===== src/rtl/hazard_control_unit_pkg.sv =====
// Shared opcode constants and hazard FSM encodings for the pipeline control slice.
package hazard_control_unit_pkg;

  localparam logic [5:0] OP_RTYPE = 6'h00;
  localparam logic [5:0] OP_LW    = 6'h23;
  localparam logic [5:0] OP_SW    = 6'h2B;
  localparam logic [5:0] OP_BEQ   = 6'h04;
  localparam logic [5:0] OP_NOP   = 6'h00;
  localparam logic [5:0] OP_JUMP  = 6'h02;

  // Encoding 2'd3 is unused and is decoded as IDLE by the FSM.
  typedef enum logic [1:0] {
    HZ_IDLE       = 2'd0,
    HZ_BR_WAIT    = 2'd1,
    HZ_BR_RESOLVE = 2'd2
  } hz_state_e;

  // True when the instruction reads rt as a source operand.
  function automatic logic reads_rt(input logic [5:0] op);
    return (op == OP_RTYPE) || (op == OP_SW) || (op == OP_BEQ);
  endfunction

endpackage


===== src/rtl/hazard_control_unit_loaduse.sv =====
// Combinational load-use compare between the load in EX and the sources of ID.
module hazard_loaduse_detect
  import hazard_control_unit_pkg::*;
(
  input  logic       MemRead_EX,
  input  logic [4:0] Rt_EX,
  input  logic [4:0] Rs_ID,
  input  logic [4:0] Rt_ID,
  input  logic [5:0] Opcode_ID,
  output logic       LU
);

  logic rs_hit;
  logic rt_hit;

  // $0 is never a real dependency; rt only counts for opcodes that read it.
  always_comb begin
    rs_hit = (Rt_EX == Rs_ID);
    rt_hit = (Rt_EX == Rt_ID) && reads_rt(Opcode_ID);
    LU     = MemRead_EX && (Rt_EX != 5'd0) && (rs_hit || rt_hit);
  end

endmodule


===== src/rtl/hazard_control_unit.sv =====
// Hazard control: load-use stall, BEQ serialisation until MEM resolve, J fetch flush.
module hazard_control_unit
  import hazard_control_unit_pkg::*;
#(
  parameter int BRANCH_RESOLVE_STAGES = 2,
  parameter int STALL_CNT_W           = 16
) (
  input  logic                   Clk,
  input  logic                   Reset,
  input  logic [5:0]             Opcode_ID,
  input  logic [4:0]             Rs_ID,
  input  logic [4:0]             Rt_ID,
  input  logic                   MemRead_EX,
  input  logic [4:0]             Rt_EX,
  input  logic                   Branch_Taken_MEM,
  output logic                   PC_Write_En,
  output logic                   IF_ID_Write_En,
  output logic                   IF_ID_Flush,
  output logic                   ID_Control_NOP,
  output logic [1:0]             Hazard_State,
  output logic [STALL_CNT_W-1:0] Stall_Count
);

  localparam int CNT_W = $clog2(BRANCH_RESOLVE_STAGES) + 1;
  localparam logic [CNT_W-1:0] WAIT_INIT =
    (BRANCH_RESOLVE_STAGES >= 2) ? CNT_W'(BRANCH_RESOLVE_STAGES - 2) : '0;

  hz_state_e              state_q, state_d;
  logic [CNT_W-1:0]       wait_q, wait_d;
  logic [STALL_CNT_W-1:0] stall_q, stall_d;
  logic                   lu;

  hazard_loaduse_detect u_lu (
    .MemRead_EX (MemRead_EX),
    .Rt_EX      (Rt_EX),
    .Rs_ID      (Rs_ID),
    .Rt_ID      (Rt_ID),
    .Opcode_ID  (Opcode_ID),
    .LU         (lu)
  );

  // State, wait counter and stall counter registers.
  always_ff @(posedge Clk) begin
    if (Reset) begin
      state_q <= HZ_IDLE;
      wait_q  <= '0;
      stall_q <= '0;
    end else begin
      state_q <= state_d;
      wait_q  <= wait_d;
      stall_q <= stall_d;
    end
  end

  // Next-state and output decode; reset forces the safe fetch-blocking outputs.
  always_comb begin
    state_d        = state_q;
    wait_d         = wait_q;
    PC_Write_En    = 1'b1;
    IF_ID_Write_En = 1'b1;
    IF_ID_Flush    = 1'b0;
    ID_Control_NOP = 1'b0;

    case (state_q)
      HZ_BR_WAIT: begin
        PC_Write_En    = 1'b0;
        IF_ID_Write_En = 1'b0;
        IF_ID_Flush    = 1'b1;
        ID_Control_NOP = 1'b1;
        if (wait_q == '0) state_d = HZ_BR_RESOLVE;
        else              wait_d  = wait_q - 1'b1;
      end
      HZ_BR_RESOLVE: begin
        ID_Control_NOP = 1'b1;
        PC_Write_En    = 1'b1;
        if (Branch_Taken_MEM) begin
          IF_ID_Write_En = 1'b0;
          IF_ID_Flush    = 1'b1;
        end else begin
          IF_ID_Write_En = 1'b1;
          IF_ID_Flush    = 1'b0;
        end
        state_d = HZ_IDLE;
      end
      default: begin
        if (lu) begin
          PC_Write_En    = 1'b0;
          IF_ID_Write_En = 1'b0;
          ID_Control_NOP = 1'b1;
          state_d        = HZ_IDLE;
        end else if (Opcode_ID == OP_BEQ) begin
          PC_Write_En    = 1'b0;
          IF_ID_Write_En = 1'b0;
          IF_ID_Flush    = 1'b1;
          if (BRANCH_RESOLVE_STAGES == 1) begin
            state_d = HZ_BR_RESOLVE;
          end else begin
            state_d = HZ_BR_WAIT;
            wait_d  = WAIT_INIT;
          end
        end else if (Opcode_ID == OP_JUMP) begin
          IF_ID_Write_En = 1'b0;
          IF_ID_Flush    = 1'b1;
          state_d        = HZ_IDLE;
        end else begin
          state_d = HZ_IDLE;
        end
      end
    endcase

    if (Reset) begin
      PC_Write_En    = 1'b0;
      IF_ID_Write_En = 1'b0;
      IF_ID_Flush    = 1'b1;
      ID_Control_NOP = 1'b1;
    end
  end

  // Saturating count of cycles in which the PC is held.
  always_comb begin
    stall_d = stall_q;
    if (!PC_Write_En && (stall_q != '1)) stall_d = stall_q + 1'b1;
  end

  assign Hazard_State = state_q;
  assign Stall_Count  = stall_q;

endmodule


===== config.mk =====
export PLATFORM = ihp-sg13g2
export DESIGN_NAME = hazard_control_unit
export DESIGN_NICKNAME = d
export VERILOG_FILES = /design/src/rtl/hazard_control_unit_pkg.sv /design/src/rtl/hazard_control_unit_loaduse.sv /design/src/rtl/hazard_control_unit.sv
export SDC_FILE = /design/constraint.sdc
export NUM_CORES = 1
export LEC_CHECK = 0
export BUFFER_PORTS_ARGS = -buffer_cell sg13g2_buf_2
export CAP_MARGIN = 5
export CORE_MARGIN = 20
export CORE_UTILIZATION = 40
export CTS_BUF_LIST = sg13g2_buf_8
export CTS_CLUSTER_DIAMETER = 200
export DETAILED_ROUTE_END_ITERATION = 6
export GPL_ROUTABILITY_DRIVEN = 0
export GPL_TIMING_DRIVEN = 0
export PLACE_DENSITY_LB_ADDON = 0.15
export SLEW_MARGIN = 20
export SYNTH_ARGS = -nofsm -noshare
export SYNTH_HDL_FRONTEND = slang
export SYNTH_SLANG_ARGS = --single-unit

===== constraint.sdc =====
create_clock -name Clk -period 1.32 [get_ports Clk]
set_input_delay 0.198 -clock Clk [delete_from_list [all_inputs] [get_ports Clk]]
set_output_delay 0.198 -clock Clk [all_outputs]
set_load 0.005 [all_outputs]

* After elaboration in Yosys (flattened, before gate mapping) *
Index checks and enable logic that the tools add are counted.
W data, S select, Z words.

operators by class
  $add $sub $neg = 2
  multipliers = 0
  divide/modulo/power cells = 0
  $lt $le $gt $ge = 0
  equal/unequal tests = 11
  shifts and indexed selects = 0
  muxes and demuxes = 27
  bitwise gates (word level) = 1
  reduce and logical (&&, ||, !) cells = 14

operators by type and width
  operator                 count
  $mux W1                  18
  $add A16 B1 Y16 const B  1
  $ne A16 B16 Y1 const B   1
  $eq A5 B5 Y1             2
  $mux W2                  4
  $pmux W2 S2              2
  $eq A6 B2 Y1 const B     1
  $eq A6 B3 Y1 const B     1
  $eq A6 B6 Y1 const B     1
  $logic_not A6 Y1         1
  $pmux W1 S2              3
  $reduce_bool A5 Y1       1
  $logic_and A1 B1 Y1      4
  $ne A2 B2 Y1 const B     2
  $reduce_and A4 Y1        1
  $logic_or A1 B1 Y1       3
  $eq A2 B1 Y1 const B     1
  $eq A2 B2 Y1 const B     1
  $logic_not A2 Y1         1
  $ne A2 B1 Y1 const B     1
  $reduce_bool A2 Y1       1
  $reduce_or A2 Y1         1
  $sub A2 B1 Y2 const B    1
  $logic_not A1 Y1         1
  $not A1 Y1               1

word-level totals
  flip-flop bits (word level) = 20
  latch bits = 0
  bits in writable memories = 0
  bits in read-only memories = 0
  output and inout bits = 22
  word-level logic and storage cells = 58
  memories = 0

* Logic depth before layout (Yosys ltp) *
Gate-level depths: netlist of run 1.

  depth after elaboration = 11
  gate-level depth with buffers = 9

* Hierarchy *
From an unflattened synthesis of run 1, not the netlist that was laid out.

unflattened totals
  cells, all modules = 167
  area, all modules = 2543.7 um2

by module, submodules not included
  module                 times used  cells an instance  area an instance (um2)  sequential area each (um2)
  hazard_control_unit    1           146                2273.4                  979.8
  hazard_loaduse_detect  1           21                 270.3                   0.0

* Worst setup path before layout of run 1 *
OpenSTA, ideal clock, no wires.

  kind = input port to flip-flop
  start point = in Opcode_ID[3]
  end point = reg stall_q[7] (netlist: Stall_Count[7])
  arrival = 1.277 ns
  required time = 1.198 ns
  slack = -0.079 ns
  stages on the path = 6
  buffers on the path = 0
  cells stage by stage = nor4_2 nand4_1 and3_2 or4_1 nor4_2 mux2_1

between the ends
  word-level cells in the longest chain between the ends = 11

ends and longest elaborated chain
  what                                                     RTL line                           RTL
  start, declared                                          hazard_control_unit.sv:10          input logic [5:0] Opcode_ID,
  $eq A6 B6 Y1 / $logic_not A6 Y1 (equally long branches)  hazard_control_unit_pkg.sv:20      return (op == OP_RTYPE) || (op == OP_SW) || (op == OP_BEQ);
  $logic_or A1 B1 Y1 (2 in a row)                          hazard_control_unit_pkg.sv:20
  $logic_and A1 B1 Y1                                      hazard_control_unit_loaduse.sv:19  rt_hit = (Rt_EX == Rt_ID) && reads_rt(Opcode_ID);
  $logic_or A1 B1 Y1                                       hazard_control_unit_loaduse.sv:20  LU = MemRead_EX && (Rt_EX != 5'd0) && (rs_hit || rt_hit);
  $logic_and A1 B1 Y1                                      hazard_control_unit_loaduse.sv:20
  $mux W1 (*)                                              hazard_control_unit.sv:86          if (lu) begin
  $pmux W1 S2 (*)                                          hazard_control_unit.sv:64          case (state_q)
  $mux W1 (*)                                              hazard_control_unit.sv:111         if (Reset) begin
  $logic_not A1 Y1 (*)                                     hazard_control_unit.sv:122         if (!PC_Write_En && (stall_q != '1)) stall_d = stall_q + 1'b1;
  $logic_and A1 B1 Y1 (*)                                  hazard_control_unit.sv:122
  end signal, assigned                                     hazard_control_unit.sv:51          stall_q <= stall_d;
  end, declared                                            hazard_control_unit.sv:30          logic [STALL_CNT_W-1:0] stall_q, stall_d;

Mark *: on every way between the ends. The rest lies on a longest branch, timed or not.
A chain may end at the register's enable or synchronous reset.

* Worst setup path in the final report of run 1 *
  start point = in Opcode_ID[5]
  end point = reg stall_q[15] (netlist: Stall_Count[15])

Same word-level chain as after synthesis.

==> reports/qor.txt, run 1 <==
Remaining global-route overflow -> 0
Final hold violation count -> 0
Critical path launch point type -> primary input
Die X -> 122 um
Hold Path Cell Cnt -> 2
Top Ports -> 47
Global-route wire length before repair -> 10.1 mm
Die H -> 122 um
Post-synth top area share -> 0.362
Clock slew at reported path FFs -> 0.03 ns
Hold Path Sink -> wait_q[1]
Reg2reg start -> Hazard_State[0]
Finish-stage setup viols -> 19
Period utilisation layout -> 1.08
Clock skew -> 0.00393 ns
Worst-margin pin slew -> 0.223 ns
Total number of vias -> 1,700
TAP cells -> 0
Crit path time final -> 1.43 ns
Ant diodes -> 0
Placed instance area -> 0.00333 mm2
Die ar. -> 0.0150 mm2
Final core utilization -> 0.630
CTS buffer count -> 5
DRT iter0 DRCs -> 66
Synth Instances -> 188
CTS tree -> done
CTS H-tree depth -> 2
Hold Path Origin -> wait_q[1]
Average wire per standard cell -> 22.5 um
Fill cells -> 350
Ys flop type -> dfrbpq_1
Clock Sinks -> 20
Slew HR -> 0.911
I/O Buffers -> 46
Design area -> 0.00410 mm2
WL Metal2 -> 3.79 mm
Final Max Slew Viols -> 0
FF-to-FF setup slack -> -0.10 ns
Root Driver -> buf_8
Critical Path Fanout Max -> 5
WP data required -> 1.33 ns
Pleak -> 175 nW
Depth of the most critical reg-to-reg path -> 7
Hold WC Path Type -> reg -> reg
Max-fanout violation count -> 0
Tot GR Track Use -> 0.0622
Status -> complete, but fails checks
Crit path kind -> in -> reg
Yosys Warn Count -> 1
ANT nets after route -> 0
Total core area -> 0.00652 mm2
Largest net degree at the start of global routing -> 9
Worst path arrival time -> 1.44 ns
Worst slack, placed -> -0.556 ns
Max Clk Rate -> 0.702 GHz
Post-layout total power -> 1.46 mW
Metal3 routed WL -> 2.69 mm
CP Capture Type -> register
P&R area growth vs syn -> 51.5%
Most frequent cells in the layout -> buf_2, buf_1, tiehi
DPL Wire Length -> 4.82 mm
Synth area leaders -> dfrbpq_1, mux2_1, nor3_1, xor2_1, nor2_1
Pwr/cell area -> 356 mW/mm2
Avg Inst Size Synth -> 14.4 um2
Vias in the first global route -> 1,622
Max-cap violations -> 0
RSZ-0062 raised after global routing -> yes
First-pass DRT Iterations -> 4
Seq/Total Area, Yosys -> 0.362
Failing checks -> negative setup slack
Post-route setup slack -> -0.106 ns
R2r endpoint -> Stall_Count[15]
Row cnt -> 21
DRC viols -> 0
Fin Hold WS -> 0.294 ns
Most common cell after layout, fill and taps aside -> buf_2
Final nets -> 334
Fraction of layout cells with a size suffix above 1 -> 0.332
Worst skew pair latency -> 0.14 ns
Routed vias/inst -> 5.54
Netlist Area Pre-Place -> 0.00271 mm2
Hold buffer count at cts -> 0
Routed WL -> 6.92 mm
Post-synth cell types -> 30
Antenna violations before repair -> 0
Peak supply drop -> 2.09 mV
Metal4 WL post-DR -> 433 um
Flops & latches, synth -> 20
CTS Buffer Depth -> 2
Synth area leader -> dfrbpq_1
Initial Utilization -> 0.416
[synth_stat cells, drive strengths merged (7+ instances only)]
cell type,number
xor2,10
inv,13
a21oi,11
nor2,16
nand4,7
nor2b,11
dfrbpq,20
and2,8
nand2,9
buf,8
mux2,9
nor3,16
nand3,10
nor4,7
[worst max-delay path, stage by stage]
cell and delay [ns]:
buf_16 0.06, nor4_2 0.18, nand4_1 0.19, and3_2 0.17, or4_1 0.27, buf_2 0.11
or4_1 0.20, a21oi_2 0.07
[layer usage]
metal,vias up,share of wire,global-route usage
Metal5,-,0,0
Metal4,0,0.063,0
Metal3,57,0.39,0.0906
Metal2,740,0.55,0.168
Metal1,903,-,-
[worst max-delay path by stage]
stage	slack, ns	end	start	cells past startpoint
floorplan	-0.06	Stall_Count[7]	Opcode_ID[3]	6
global placement	-0.33	Stall_Count[13]	Opcode_ID[3]	7
detailed placement	-0.56	Stall_Count[9]	Hazard_State[1]	12
CTS	-0.12	Stall_Count[15]	Opcode_ID[1]	8
global route	-0.18	Stall_Count[12]	Opcode_ID[5]	9
finish	-0.11	Stall_Count[15]	Opcode_ID[5]	8
[cell type report]
class | count | area [um2] | share of cell area
tie cells | 20 | 145 | 0.0354
repair buffers | 98 | 989 | 0.241
multi-input cells | 146 | 1720 | 0.420
plain buffers | 5 | 68.9 | 0.0168
inverters | 13 | 70.8 | 0.0172
flip-flops and latches | 20 | 991 | 0.241
clock buffers | 5 | 118 | 0.0287
[stage by stage]
| stage | std cells | setup TNS, ns |
|---|---|---|
| finish | 307 | -0.980 |
| floorplan | 207 | -0.281 |
| detailed placement | 259 | -7.16 |
| CTS | 290 | -0.797 |
| global route | 307 | -2.55 |
| global placement | 253 | -4.69 |
[where the power goes]
part	switching [mW]	total [mW]	internal [mW]
clock	0.163	0.442	0.279
combinational	0.0882	0.190	0.101
sequential	0.00236	0.830	0.828
[registers in the layout (all words and copies together), names as in the netlist]
name and flops:
Hazard_State 2, wait_q 2, Stall_Count 16
[repair_timing]
| item | 4_1_cts | 5_1_grt |
|---|---|---|
| endpoints found under the setup margin | 20 | 20 |
| pin swaps | 24 | 16 |
| setup buffers | 30 | 20 |
| hold endpoints to repair | 0 | 0 |
| gates resized for setup | 32 | 23 |
[kinds of logic (layout without fill, tap and decap cells)]
group	after synthesis	count (layout)	share of synthesized area
compound gates	22	22	0.0844
xor+xnor	11	11	0.0589
buf+inv	21	121	0.0502
flops	20	20	0.362
mux	9	9	0.0603
other cells	1	20	0.00268
simple gates	104	104	0.382
No activity file was read; power rests on OpenSTA's default activity.
==> run 2: changes to the inputs <==
--- a/config.mk
+++ b/config.mk
@@ -7,8 +7,10 @@
 export LEC_CHECK = 0
 export BUFFER_PORTS_ARGS = -buffer_cell sg13g2_buf_2
 export CAP_MARGIN = 5
+export CELL_PAD_IN_SITES_DETAIL_PLACEMENT = 1
+export CELL_PAD_IN_SITES_GLOBAL_PLACEMENT = 2
 export CORE_MARGIN = 20
-export CORE_UTILIZATION = 40
+export CORE_UTILIZATION = 30
 export CTS_BUF_LIST = sg13g2_buf_8
 export CTS_CLUSTER_DIAMETER = 200
 export DETAILED_ROUTE_END_ITERATION = 6
==> run 2 against run 1 <==
  * The run still ends with negative setup slack unresolved
  * Core utilization down 17 points
  * Combinational power down 6%
  * Worst setup slack better by 0.0052 ns
  * Routed wire length up 5.5%
  * Die area up 22%
  * Register-to-register slack about the same
  * Clock skew down 0.0011 ns
  * Clock power about the same
  * Critical path depth up 1
  * Non-clock buffer count down 10
  * Worst hold slack better by 0.0015 ns
  * Critical path type unchanged
  * Largest power group unchanged
==> reports/qor.txt, run 2 (synthesis gave the netlist of run 1 again) <==
I/O Buffers -> 46 (unchanged)
Final nets -> 324 (was 334)
CP Capture Type -> register (unchanged)
Most frequent cells in the layout -> buf_2, buf_1, tiehi (unchanged)
Fill cells -> 622 (was 350)
Routed WL -> 7.29 mm (was 6.92 mm)
Worst skew pair latency -> 0.14 ns (about the same)
Worst slack, placed -> -0.588 ns (was -0.556 ns)
Critical path's slowest cell -> or4_1 (unchanged)
Max-cap violations -> 0 (unchanged)
Global-route wire length before repair -> 11.1 mm (was 10.1 mm)
Critical path buffers and inverters -> 3 (was 2)
Vias in the first global route -> 1,726 (was 1,622)
Metal3 routed WL -> 3.30 mm (was 2.69 mm)
Largest net degree at the start of global routing -> 9 (unchanged)
Period utilisation layout -> 1.08 (about the same)
Worst path arrival time -> 1.44 ns (about the same)
CTS H-tree depth -> 2 (unchanged)
Top Ports -> 47 (unchanged)
Crit path kind -> in -> reg (unchanged)
WP data required -> 1.34 ns (was 1.33 ns)
Crit path time final -> 1.42 ns (was 1.43 ns)
Clock skew -> 0.00282 ns (was 0.00393 ns)
Total number of vias -> 1,627 (was 1,700)
CP dominant cell by count -> nor4_2 (was or4_1)
Root Driver -> buf_8 (unchanged)
Antenna violations before repair -> 0 (unchanged)
Row cnt -> 24 (was 21)
FF-to-FF setup slack -> -0.09 ns (was -0.10 ns)
Average wire per standard cell -> 24.6 um (was 22.5 um)
Peak supply drop -> 2.65 mV (was 2.09 mV)
Status -> complete, but fails checks (unchanged)
Fin Hold WS -> 0.295 ns (was 0.294 ns)
Worst-margin pin slew -> 0.230 ns (was 0.223 ns)
Top Family by Delay on Critical Path -> simple AND/OR/NAND/NOR gates (unchanged)
Max-fanout violation count -> 0 (unchanged)
CTS buffer count -> 5 (unchanged)
Die H -> 135 um (was 122 um)
Fraction of layout cells with a size suffix above 1 -> 0.296 (was 0.332)
Final hold violation count -> 0 (unchanged)
Pleak -> 283 nW (was 175 nW)
DRT iter0 DRCs -> 47 (was 66)
Max Clk Rate -> 0.704 GHz (was 0.702 GHz)
Die ar. -> 0.0182 mm2 (was 0.0150 mm2)
Clock Sinks -> 20 (unchanged)
WL Metal2 -> 3.93 mm (was 3.79 mm)
Critical Path Fanout Max -> 6 (was 5)
Most common cell after layout, fill and taps aside -> buf_2 (unchanged)
Remaining global-route overflow -> 0 (unchanged)
DPL Wire Length -> 5.35 mm (was 4.82 mm)
Crit path largest cell delay -> 0.22 ns (was 0.27 ns)
Slew HR -> 0.908 (was 0.911)
Post-route setup slack -> -0.100 ns (was -0.106 ns)
Crit-path cells -> buf_16, nor4_2, buf_1, nand4_1, and3_2, or4_1, buf_4, nor4_2, mux2_1 (was buf_16, nor4_2, nand4_1, and3_2, or4_1, buf_2, or4_1, a21oi_2)
Hold WC Path Type -> reg -> reg (unchanged)
Largest register FFs -> 16 (unchanged)
Metal4 WL post-DR -> 67 um (was 433 um)
Tot GR Track Use -> 0.0558 (was 0.0622)
Post-layout total power -> 1.45 mW (was 1.46 mW)
CTS tree -> done (unchanged)
Final core utilization -> 0.465 (was 0.630)
P&R area growth vs syn -> 47.2% (was 51.5%)
Total core area -> 0.00858 mm2 (was 0.00652 mm2)
Final Max Slew Viols -> 0 (unchanged)
DRC viols -> 0 (unchanged)
Clock slew at reported path FFs -> 0.03 ns (about the same)
Finish-stage setup viols -> 19 (unchanged)
RSZ-0062 raised after global routing -> yes (unchanged)
Die X -> 135 um (was 122 um)
Setup TNS -> -1.19 ns (was -0.980 ns)
TAP cells -> 0 (unchanged)
Pwr/cell area -> 364 mW/mm2 (was 356 mW/mm2)
Initial Utilization -> 0.316 (was 0.416)
Hold buffer count at cts -> 0 (unchanged)
Ant diodes -> 0 (unchanged)
CTS Buffer Depth -> 2 (unchanged)
Routed vias/inst -> 5.48 (was 5.54)
Failing checks -> negative setup slack (unchanged)
ANT nets after route -> 0 (unchanged)
Critical path launch point type -> primary input (unchanged)
First-pass DRT Iterations -> 4 (unchanged)
[run 2: final cells by class]
cell class              count  area (um2)  share of cell area
clock buffers               5         118              0.0296
tie cells                  20         145              0.0364
inverters                  13        70.8              0.0177
multi-input cells         146        1700               0.427
plain buffers               5        59.9              0.0150
repair buffers             88         907               0.227
flip-flops and latches     20         985               0.247
[run 2: per-stage QoR]
stage                     cell area (um2)  cells
after detailed placement             3330    259
after global placement               3290    253
after floorplan                      2870    207
final                                3990    297
after global routing                 3990    297
after CTS                            3930    292
[run 2: path summary, 6_finish.rpt]
path / start / end / cells past startpoint
setup / recovery: Opcode_ID[1] / Stall_Count[3] / 9
hold reg to reg: wait_q[1] / wait_q[1] / 2
setup reg to reg: Hazard_State[0] / Stall_Count[3] / 7
hold / removal: wait_q[1] / wait_q[1] / 2
[run 2: routing by layer]
| layer | vias up | GRT usage | share of wire |
|---|---|---|---|
| Metal5 | - | 0 | 0 |
| Metal2 | 724 | 0.139 | 0.54 |
| Metal4 | 0 | 0 | 0.0092 |
| Metal1 | 887 | - | - |
| Metal3 | 16 | 0.0900 | 0.45 |
[run 2: worst reg2reg max path, stage delays in order (launching register included)]
cell	delay, ns
dfrbpq_2	0.23
nand2b_1	0.11
nand4_1	0.18
and3_2	0.16
or4_1	0.22
buf_4	0.11
nor4_2	0.10
mux2_1	0.18
[run 2: power by group]
part / total [mW] / internal [mW] / switching, mW
combinational: 0.178 / 0.0924 / 0.0854
sequential: 0.830 / 0.827 / 0.00318
clock: 0.443 / 0.279 / 0.164
[run 2: repair_timing]
item,4_1_cts,5_1_grt
gates resized for setup,34,7
endpoints found under the setup margin,20,20
setup buffers,32,6
pin swaps,31,10
